<file path="config.mk">
export PLATFORM = asap7
export DESIGN_NAME = shift_seq
export DESIGN_NICKNAME = d
export VERILOG_FILES = /design/src/rtl/shift_seq.sv
export SDC_FILE = /design/constraint.sdc
export NUM_CORES = 1
export LEC_CHECK = 0
export ABC_AREA = 1
export ABC_CLOCK_PERIOD_IN_PS = 140
export CORE_MARGIN = 1.5
export CORE_UTILIZATION = 55
export CORNER = BC
export DETAILED_ROUTE_END_ITERATION = 12
export DONT_BUFFER_PORTS = 1
export PLACE_DENSITY = 0.85
export SLEW_MARGIN = 20
export SYNTH_ARGS = -nofsm -noshare
export SYNTH_HDL_FRONTEND = slang
export SYNTH_SLANG_ARGS = --single-unit
</file>
<file path="constraint.sdc">
# times in ps, capacitances in fF
create_clock -name clk -period 140 [get_ports clk]
set_input_delay 21 -clock clk [delete_from_list [all_inputs] [get_ports clk]]
set_output_delay 21 -clock clk [all_outputs]
set_load 10 [all_outputs]
</file>
<file path="src/rtl/shift_seq.sv">
// shift_seq: drives a universal shift register with one parallel load followed by
// DATA_W paced single-bit shifts, reporting each bit as it leaves the register.
module shift_seq #(
    parameter int unsigned DATA_W = 4,
    parameter int unsigned DIV    = 1
) (
    input  logic              clk,
    input  logic              reset,
    input  logic              in_valid,
    output logic              in_ready,
    input  logic [DATA_W-1:0] in_data,
    input  logic              in_dir,
    input  logic              in_fill,
    output logic [1:0]        cntrl,
    output logic [DATA_W-1:0] d,
    output logic              tx_bit,
    output logic              busy,
    output logic              done
);

    localparam int unsigned CntW = $clog2(DATA_W + 1);
    localparam int unsigned DivW = (DIV > 1) ? $clog2(DIV) : 1;
    localparam logic [CntW-1:0] CntLoad = CntW'(DATA_W);
    localparam logic [DivW-1:0] DivLoad = DivW'(DIV - 1);

    typedef enum logic [1:0] {
        StIdle,
        StLoad,
        StShift,
        StDone
    } state_e;

    state_e            state_q, state_d;
    logic [DivW-1:0]   div_q, div_d;
    logic [CntW-1:0]   cnt_q, cnt_d;
    logic [DATA_W-1:0] shadow_q, shadow_d;
    logic              dir_q, dir_d;
    logic              fill_q, fill_d;
    logic              tick;

    assign tick     = (div_q == '0);
    assign in_ready = (state_q == StIdle) & ~reset;

    always_ff @(posedge clk) begin
        if (reset) begin
            state_q  <= StIdle;
            div_q    <= '0;
            cnt_q    <= '0;
            shadow_q <= '0;
            dir_q    <= 1'b0;
            fill_q   <= 1'b0;
        end else begin
            state_q  <= state_d;
            div_q    <= div_d;
            cnt_q    <= cnt_d;
            shadow_q <= shadow_d;
            dir_q    <= dir_d;
            fill_q   <= fill_d;
        end
    end

    always_comb begin
        state_d  = state_q;
        div_d    = div_q;
        cnt_d    = cnt_q;
        shadow_d = shadow_q;
        dir_d    = dir_q;
        fill_d   = fill_q;
        unique case (state_q)
            StIdle: begin
                if (in_valid) begin
                    shadow_d = in_data;
                    dir_d    = in_dir;
                    fill_d   = in_fill;
                    state_d  = StLoad;
                end
            end
            StLoad: begin
                cnt_d   = CntLoad;
                div_d   = DivLoad;
                state_d = StShift;
            end
            StShift: begin
                if (tick) begin
                    // Shadow mirrors the downstream register so tx_bit stays correct.
                    shadow_d = dir_q ? {fill_q, shadow_q[DATA_W-1:1]}
                                     : {shadow_q[DATA_W-2:0], fill_q};
                    cnt_d    = cnt_q - 1'b1;
                    div_d    = DivLoad;
                    if (cnt_q == CntW'(1)) begin
                        state_d = StDone;
                    end
                end else begin
                    div_d = div_q - 1'b1;
                end
            end
            StDone: begin
                state_d = StIdle;
            end
            default: begin
                state_d = StIdle;
            end
        endcase
    end

    always_comb begin
        cntrl  = 2'b00;
        d      = '0;
        tx_bit = 1'b0;
        busy   = (state_q != StIdle);
        done   = (state_q == StDone);
        unique case (state_q)
            StLoad: begin
                cntrl = 2'b11;
                d     = shadow_q;
            end
            StShift: begin
                if (tick) begin
                    if (dir_q) begin
                        cntrl         = 2'b10;
                        d[DATA_W-1]   = fill_q;
                        tx_bit        = shadow_q[0];
                    end else begin
                        cntrl         = 2'b01;
                        d[0]          = fill_q;
                        tx_bit        = shadow_q[DATA_W-1];
                    end
                end
            end
            default: begin
            end
        endcase
    end

endmodule

</file>
==> parameters.txt, run 1 <==
Parameter                              Value

Status
  Result of the run ... finished, violations left
  Failing checks ... setup timing

Layout
  Post-layout instance area ... 16.33 µm²
  Fin nets ... 138
  Number of inserted diodes ... 0
  Fraction of final layout cells with drive strength greater than 1 ... 53.91%
  Syn-to-layout area delta ... 42.32%

Global routing
  Total global-route track usage ... 5.313%
  First-pass GRT wire length ... 392 µm
  Leftover overflow at the end of global routing ... 0
  Vias in the first global route ... 858
  Largest net degree at the start of global routing ... 9

Yosys
  Post-Syn Nets ... 104
  Dominant register cell in the synthesized netlist ... DFFHQNx1_ASAP7_75t_R
  Dominant cell type by area after synthesis ... DFFHQNx1_ASAP7_75t_R
  Fraction of registers with async set or reset after synthesis ... 0%
  Post-synth design cell area ... 11.47 µm²
  Synth warnings ... 1
  Synth cell count leaders ... NAND2x1_ASAP7_75t_R, AOI21x1_ASAP7_75t_R, DFFHQNx1_ASAP7_75t_R, INVx1_ASAP7_75t_R, NOR2x1_ASAP7_75t_R
  Area share of the leading cell type in the synthesized netlist ... 27.95%
  Number of flip-flops and latches in the synthesized netlist ... 11
  Dominant cells by area after synthesis ... DFFHQNx1_ASAP7_75t_R, NAND2x1_ASAP7_75t_R, AOI21x1_ASAP7_75t_R
  Part of the Yosys area used for sequential elements ... 27.95%
  Distinct cell type count after synthesis ... 22
  Number of cells produced by synthesis ... 95
  Dominant cell by count in the synthesized netlist ... NAND2x1_ASAP7_75t_R
  Syn Area/Cell ... 0.1208 µm²

Clock network
  Number of buffers added by the clock tree synthesis step ... 3
  Clock Tree Buf Depth ... 2
  Clk slew on worst S/H paths ... 17 ps
  TritonCTS Sinks ... 11
  Clock Latency Late Sink ... 30 ps
  Clock tree from TritonCTS ... built
  Cell chosen for the clock root ... BUFx2_ASAP7_75t_R
  Maximum level of the CTS H-tree ... 1

Worst setup path
  Critical path type ... reg -> out
  Data required time of the worst path ... 119 ps
  Top cell family by delay on the critical path ... flip-flops
  Worst path arrival time ... 155 ps
  Critical Path End Type ... output port
  Slowest stage cell on the critical path ... DFFHQNx2_ASAP7_75t_R
  Largest fanout on the critical path ... 6
  Count of cell instances traversed by the critical path ... 3
  Crit-path max cell delay ... 59 ps
  Number of buffers and inverters on the critical path ... 1
  CP Cell Sequence ... INVx8 > NOR2x2 > AO32x2
  Setup crit start kind ... register
  Reg2reg path depth ... 6

Placement
  Final RePlAce weighted congestion ... 0.4697
  Detail Placement HPWL ... 173.8 µm
  Number of port buffers ... 0
  Instance area after placement ... 13.62 µm²

STA
  Count of final max-slew check failures ... 0
  Final setup slack of the worst path ... -35.71 ps
  Final number of hold-violating endpoints ... 0
  Worst setup skew after layout ... 2.123 ps
  Unrepaired setup endpoints after global routing ... true
  Max transition margin ... 86.68%
  Slew at the pin closest to its max-slew limit ... 42.63 ps
  Number of endpoints failing setup at the final stage ... 21
  Final worst-path cycle share ... 125.5%
  Maximum achievable frequency ... 5691 MHz
  Final sum of negative setup slack ... -453.4 ps
  Post-route minimum period ... 175.7 ps

Hold path
  Number of stages on the worst hold path ... 2
  Hold crit path type ... in -> reg

Detailed routing
  Remaining antenna violation count ... 0
  Post-route DRC violation count ... 0
  Average wire length per cell after detail routing ... 1.750 µm
  Routed via count ... 948
  First-pass iteration count of the detailed router ... 2
  Final wirelength ... 280 µm
  Ratio of routed vias to standard cells ... 5.925
  Iteration-0 DRC count of the detailed router ... 6

Floorplanning
  Area of the die ... 57.26 µm²
  Die outline width ... 7.567 µm
  Number of top-level pins ... 19
  Die Height ... 7.567 µm
  Core ar. ... 19.60 µm²
  Floorplan row count ... 16
  Initial cell density of the core ... 58.55%

Power and ir drop
  Overall Power ... 503.8 µW
  Worst VDD drop ... 11570 µV
  Reported leakage power ... 0.01162 µW
  Power density over cell area ... 30850 nW/µm²

Job
  Number of max-cap violations ... 0
registers in the layout, indices dropped and copies added, names as in the netlist:
name,flops
shadow_q,4
cnt_q,3
state_q,2
dir_q,1
fill_q,1
cell families (layout without fill, tap and decap cells):
logic type | Yosys count | after routing | synth area share (%)
flip-flops | 11 | 11 | 27.95
AND/OR/NAND/NOR | 38 | 38 | 30.88
AO/OA/AOI/OAI | 29 | 29 | 27.57
buffers and inverters | 17 | 50 | 13.60
per-stage QoR:
step           std cells  utilization, %  hold slack (ps)  setup WS, ps
3_3_place_gp         142           69.49            16.43        -7.461
3_5_place_dp         142           69.49            16.42        -10.35
6_report             160           83.33            1.492        -35.71
4_1_cts              156           78.87           0.5121        -34.05
2_1_floorplan         95               -            25.89        -14.87
5_1_grt              160           83.33           0.3675        -38.72
timing repair:
item | in CTS | in global routing
setup endpoints to repair | 16 | 21
gates resized for setup | 15 | 8
hold endpoints to repair | 5 | 1
hold buffers | 4 | 1
setup buffers | 6 | 3
pin swaps | 5 | 5
area by class of cell:
type / count / area (µm²)
well taps: 32 / 0.9331
clock buffers: 4 / 0.2916
fillers: 80 / 3.266
multi-input cells: 67 / 7.567
flip-flops and latches: 11 / 3.237
repair buffers: 35 / 3.660
inverters: 11 / 0.6415
final timing paths:
kind / from / endpoint / slack (ps)
worst min register to register: cnt_q[2]$_SDFFE_PP0P_ / cnt_q[2]$_SDFFE_PP0P_ / 46
worst max-delay path: state_q[0]$_SDFFE_PP0P_ / d[3] / -36
worst min-delay path: reset / cnt_q[0]$_SDFFE_PP0P_ / 1
worst max register to register: state_q[0]$_SDFFE_PP0P_ / shadow_q[1]$_SDFFE_PP0P_ / -24
power breakdown:
group          switching (µW)  internal, µW  leakage, µW
Combinational             145           119      0.00958
Sequential               18.4           141      0.00186
Clock                    41.8          37.9     0.000174
metal layers:
layer | vias up | track usage [%] | wire length (µm)
M1 | 370 | - | -
M2 | 500 | 9.590 | 89
M3 | 58 | 12.05 | 151
M4 | 20 | 1.851 | 22
M5 | 0 | 2.098 | 17
M6 | 0 | 0 | 0
M7 | - | 0 | 0
cell usage in the layout (no fill, tap or decap), types with 3 or more instances in the layout:
| cell | instances |
|---|---|
| NAND2x1_ASAP7_75t_R | 15 |
| DFFHQNx1_ASAP7_75t_R | 9 |
| NAND2x2_ASAP7_75t_R | 5 |
| NOR2x2_ASAP7_75t_R | 4 |
| BUFx2_ASAP7_75t_R | 9 |
| OA21x2_ASAP7_75t_R | 5 |
| AOI21x1_ASAP7_75t_R | 12 |
| AND2x2_ASAP7_75t_R | 3 |
| NOR2x1_ASAP7_75t_R | 6 |
| BUFx3_ASAP7_75t_R | 18 |
| OAI21x1_ASAP7_75t_R | 5 |
| INVx1_ASAP7_75t_R | 7 |
| AO21x1_ASAP7_75t_R | 5 |
| BUFx6f_ASAP7_75t_R | 11 |
No activity file was read; power rests on OpenSTA's default activity.
==> inputs of run 2 (changes only) <==
--- a/config.mk
+++ b/config.mk
@@ -13,6 +13,7 @@
 export DETAILED_ROUTE_END_ITERATION = 12
 export DONT_BUFFER_PORTS = 1
 export PLACE_DENSITY = 0.85
+export SETUP_SLACK_MARGIN = 50.0
 export SLEW_MARGIN = 20
 export SYNTH_ARGS = -nofsm -noshare
 export SYNTH_HDL_FRONTEND = slang
==> parameters.txt, run 2 (synthesis results as in run 1) <==
Parameter                              Value

Placement
  Final RePlAce weighted congestion ... 0.4677 (-0.43%)
  Instance area after placement ... 13.19 µm² (-3.1%)
  Worst-case setup slack after placement ... -4.357 ps (+5.989 ps)
  Detail Placement HPWL ... 167.5 µm (-3.6%)
  Number of port buffers ... 0 (unchanged)

Status
  Result of the run ... finished, violations left
  Failing checks ... setup timing

Detailed routing
  Routed via count ... 863 (-9.0%)
  Ratio of routed vias to standard cells ... 5.678 (-4.2%)
  Average wire length per cell after detail routing ... 1.480 µm (-15%)
  Routed M3 length ... 115 µm (-24%)
  Remaining antenna violation count ... 0 (unchanged)
  Iteration-0 DRC count of the detailed router ... 1 (-5)
  Final wirelength ... 225 µm (-20%)
  M2 Routed Length ... 78 µm (-12%)
  Post-route DRC violation count ... 0 (unchanged)
  First-pass iteration count of the detailed router ... 2 (unchanged)
  Total length of routed M4 wires ... 17 µm (-23%)

STA
  Maximum achievable frequency ... 5910 MHz (+3.8%)
  Hold WS ... 0.8541 ps (-0.6380 ps)
  Max transition margin ... 86.10% (-0.57 points)
  Final worst-path cycle share ... 120.9% (-4.6 points)
  Worst setup skew after layout ... 1.500 ps (-0.6229 ps)
  Number of endpoints failing setup at the final stage ... 19 (-9.5%)
  Count of final max-slew check failures ... 0 (unchanged)
  Slew at the pin closest to its max-slew limit ... 44.47 ps (+1.836 ps)
  Unrepaired setup endpoints after global routing ... true
  Final setup slack of the worst path ... -29.21 ps (+6.502 ps)
  Final number of hold-violating endpoints ... 0 (unchanged)
  Post-route minimum period ... 169.2 ps (-6.502 ps)

Layout
  Top register by number of flip-flops ... shadow_q
  Most common library cell in the layout ignoring fill and taps ... NAND2x1_ASAP7_75t_R
  Sequential standard cell area ... 3.222 µm² (-0.45%)
  Total of fill cells in the finished design ... 104 (+30%)
  Number of inserted diodes ... 0 (unchanged)
  Fraction of final layout cells with drive strength greater than 1 ... 45.83% (-8.1 points)
  Flip-flop count of the largest register, all copies and words added ... 4 (unchanged)
  Total area of multi-input combinational cells ... 7.275 µm² (-3.9%)
  Largest registers in the final layout ... shadow_q (4), cnt_q (3), state_q (2)
  Most frequent cells in the layout ... NAND2x1_ASAP7_75t_R, BUFx3_ASAP7_75t_R, AOI21x1_ASAP7_75t_R, DFFHQNx1_ASAP7_75t_R
  Post-layout instance area ... 15.02 µm² (-8.0%)
  Fin nets ... 130 (-5.8%)
  Final core area utilization ... 76.64% (-6.7 points)
  Syn-to-layout area delta ... 30.88%

Global routing
  Largest net degree at the start of global routing ... 10 (+1)
  First-pass GRT wire length ... 383 µm (-2.3%)
  Total global-route track usage ... 5.136% (-0.18 points)
  Vias in the first global route ... 867 (+1.0%)
  Leftover overflow at the end of global routing ... 0 (unchanged)

Floorplanning
  Core ar. ... 19.60 µm² (unchanged)
  Floorplan row count ... 16 (unchanged)
  Initial cell density of the core ... 58.55% (unchanged)
  Area of the die ... 57.26 µm² (unchanged)
  Die outline width ... 7.567 µm (unchanged)
  Die Height ... 7.567 µm (unchanged)
  Number of top-level pins ... 19 (unchanged)

Worst setup path
  Critical Path End Type ... output port
  First element of the critical path ... state_q[0]$_SDFFE_PP0P_
  Startpoint of the lowest-slack register-to-register path ... state_q[0]$_SDFFE_PP0P_
  Worst path arrival time ... 148 ps (-7 ps)
  Worst R2R Setup Slack ... -12 ps (+12 ps)
  Critical path type ... reg -> out
  Setup crit start kind ... register
  Largest fanout on the critical path ... 6 (unchanged)
  Data required time of the worst path ... 119 ps (about the same)

Power and ir drop
  Clock power share ... 17.2% (+1.4 points)
  Reported leakage power ... 0.01006 µW (-13%)
  Combinational fraction of design power ... 49.4% (-3.0 points)
  Flop pwr share ... 33.4% (+1.7 points)
  Power density over cell area ... 31090 nW/µm² (+0.78%)
  Total net switching power ... 193.9 µW (-5.7%)
  Internal power consumption ... 273.1 µW (-8.4%)
  Switching fraction of total power ... 41.52% (+0.72 points)
  Worst VDD drop ... 9549 µV (-17%)

Clock network
  Clock Tree Buf Depth ... 2 (unchanged)
  Cell chosen for the clock root ... BUFx2_ASAP7_75t_R
  Number of buffers added by the clock tree synthesis step ... 3 (unchanged)
  Clock tree from TritonCTS ... built
  Maximum level of the CTS H-tree ... 1 (unchanged)
  TritonCTS Sinks ... 11 (unchanged)
  Clk slew on worst S/H paths ... 16 ps (about the same)
  Clock Latency Late Sink ... 30 ps (about the same)

Hold path
  Hold path startpoint ... in_data[2]
  Hold crit path type ... in -> reg

Job
  Number of max-cap violations ... 0 (unchanged)
==> run 2: final cells by class <==
class                      count  area share (%)
clock buffer                   4           1.942
inverter                      11           4.272
multi-input combinational     67           48.45
sequential                    11           21.46
tap                           32           6.214
timing repair buffer          27           17.67
==> run 2: final timing paths <==
check	cells after the start	endpoint
worst min-delay path	3	shadow_q[2]$_SDFFE_PP0P_
worst max register to register	8	cnt_q[0]$_SDFFE_PP0P_
worst max-delay path	4	d[0]
worst min register to register	2	fill_q$_SDFFE_PP0P_
==> run 2: routing by layer <==
layer	GRT usage, %	part of all wire (%)	vias up
M7	0	0	-
M3	10.59	51	38
M5	2.460	5.3	0
M1	-	-	354
M6	0	0	0
M4	2.491	7.6	15
M2	9.491	35	456
==> run 2: power by group through the flow <==
| stage | clock network (µW) | registers [µW] | logic [µW] |
|---|---|---|---|
| CTS | 79.5 | 156 | 224 |
| finish | 80.4 | 156 | 231 |
| floorplan | 0 | 156 | 185 |
| global placement | 0 | 159 | 201 |
| detailed placement | 0 | 159 | 203 |
| global route | 84.9 | 157 | 239 |
==> run 2: worst max-delay path, stage by stage (launching register included) <==
cell and delay, ps:
DFFHQNx1_ASAP7_75t_R 39, BUFx6f_ASAP7_75t_R 18, INVx8_ASAP7_75t_R 7, NOR2x2_ASAP7_75t_R 10
AO32x2_ASAP7_75t_R 40
==> run 2: what timing repair did <==
item	in CTS	in global routing
setup buffers	5	3
gates resized for setup	7	3
cloned	0	0
hold buffers	4	0
setup endpoints to repair	21	21
pin swaps	3	2
endpoints found under the hold margin	5	0
==> run 2: per-stage QoR <==
| stage | TNS [ps] | power [µW] | std cells |
|---|---|---|---|
| 6_report | -265.4 | 466.9 | 152 |
| 3_3_place_gp | -8.257 | 360.0 | 136 |
| 5_1_grt | -339.4 | 480.3 | 152 |
| 4_1_cts | -246.3 | 459.3 | 149 |
| 2_1_floorplan | -59.01 | 341.2 | 95 |
| 3_5_place_dp | -17.13 | 362.3 | 136 |
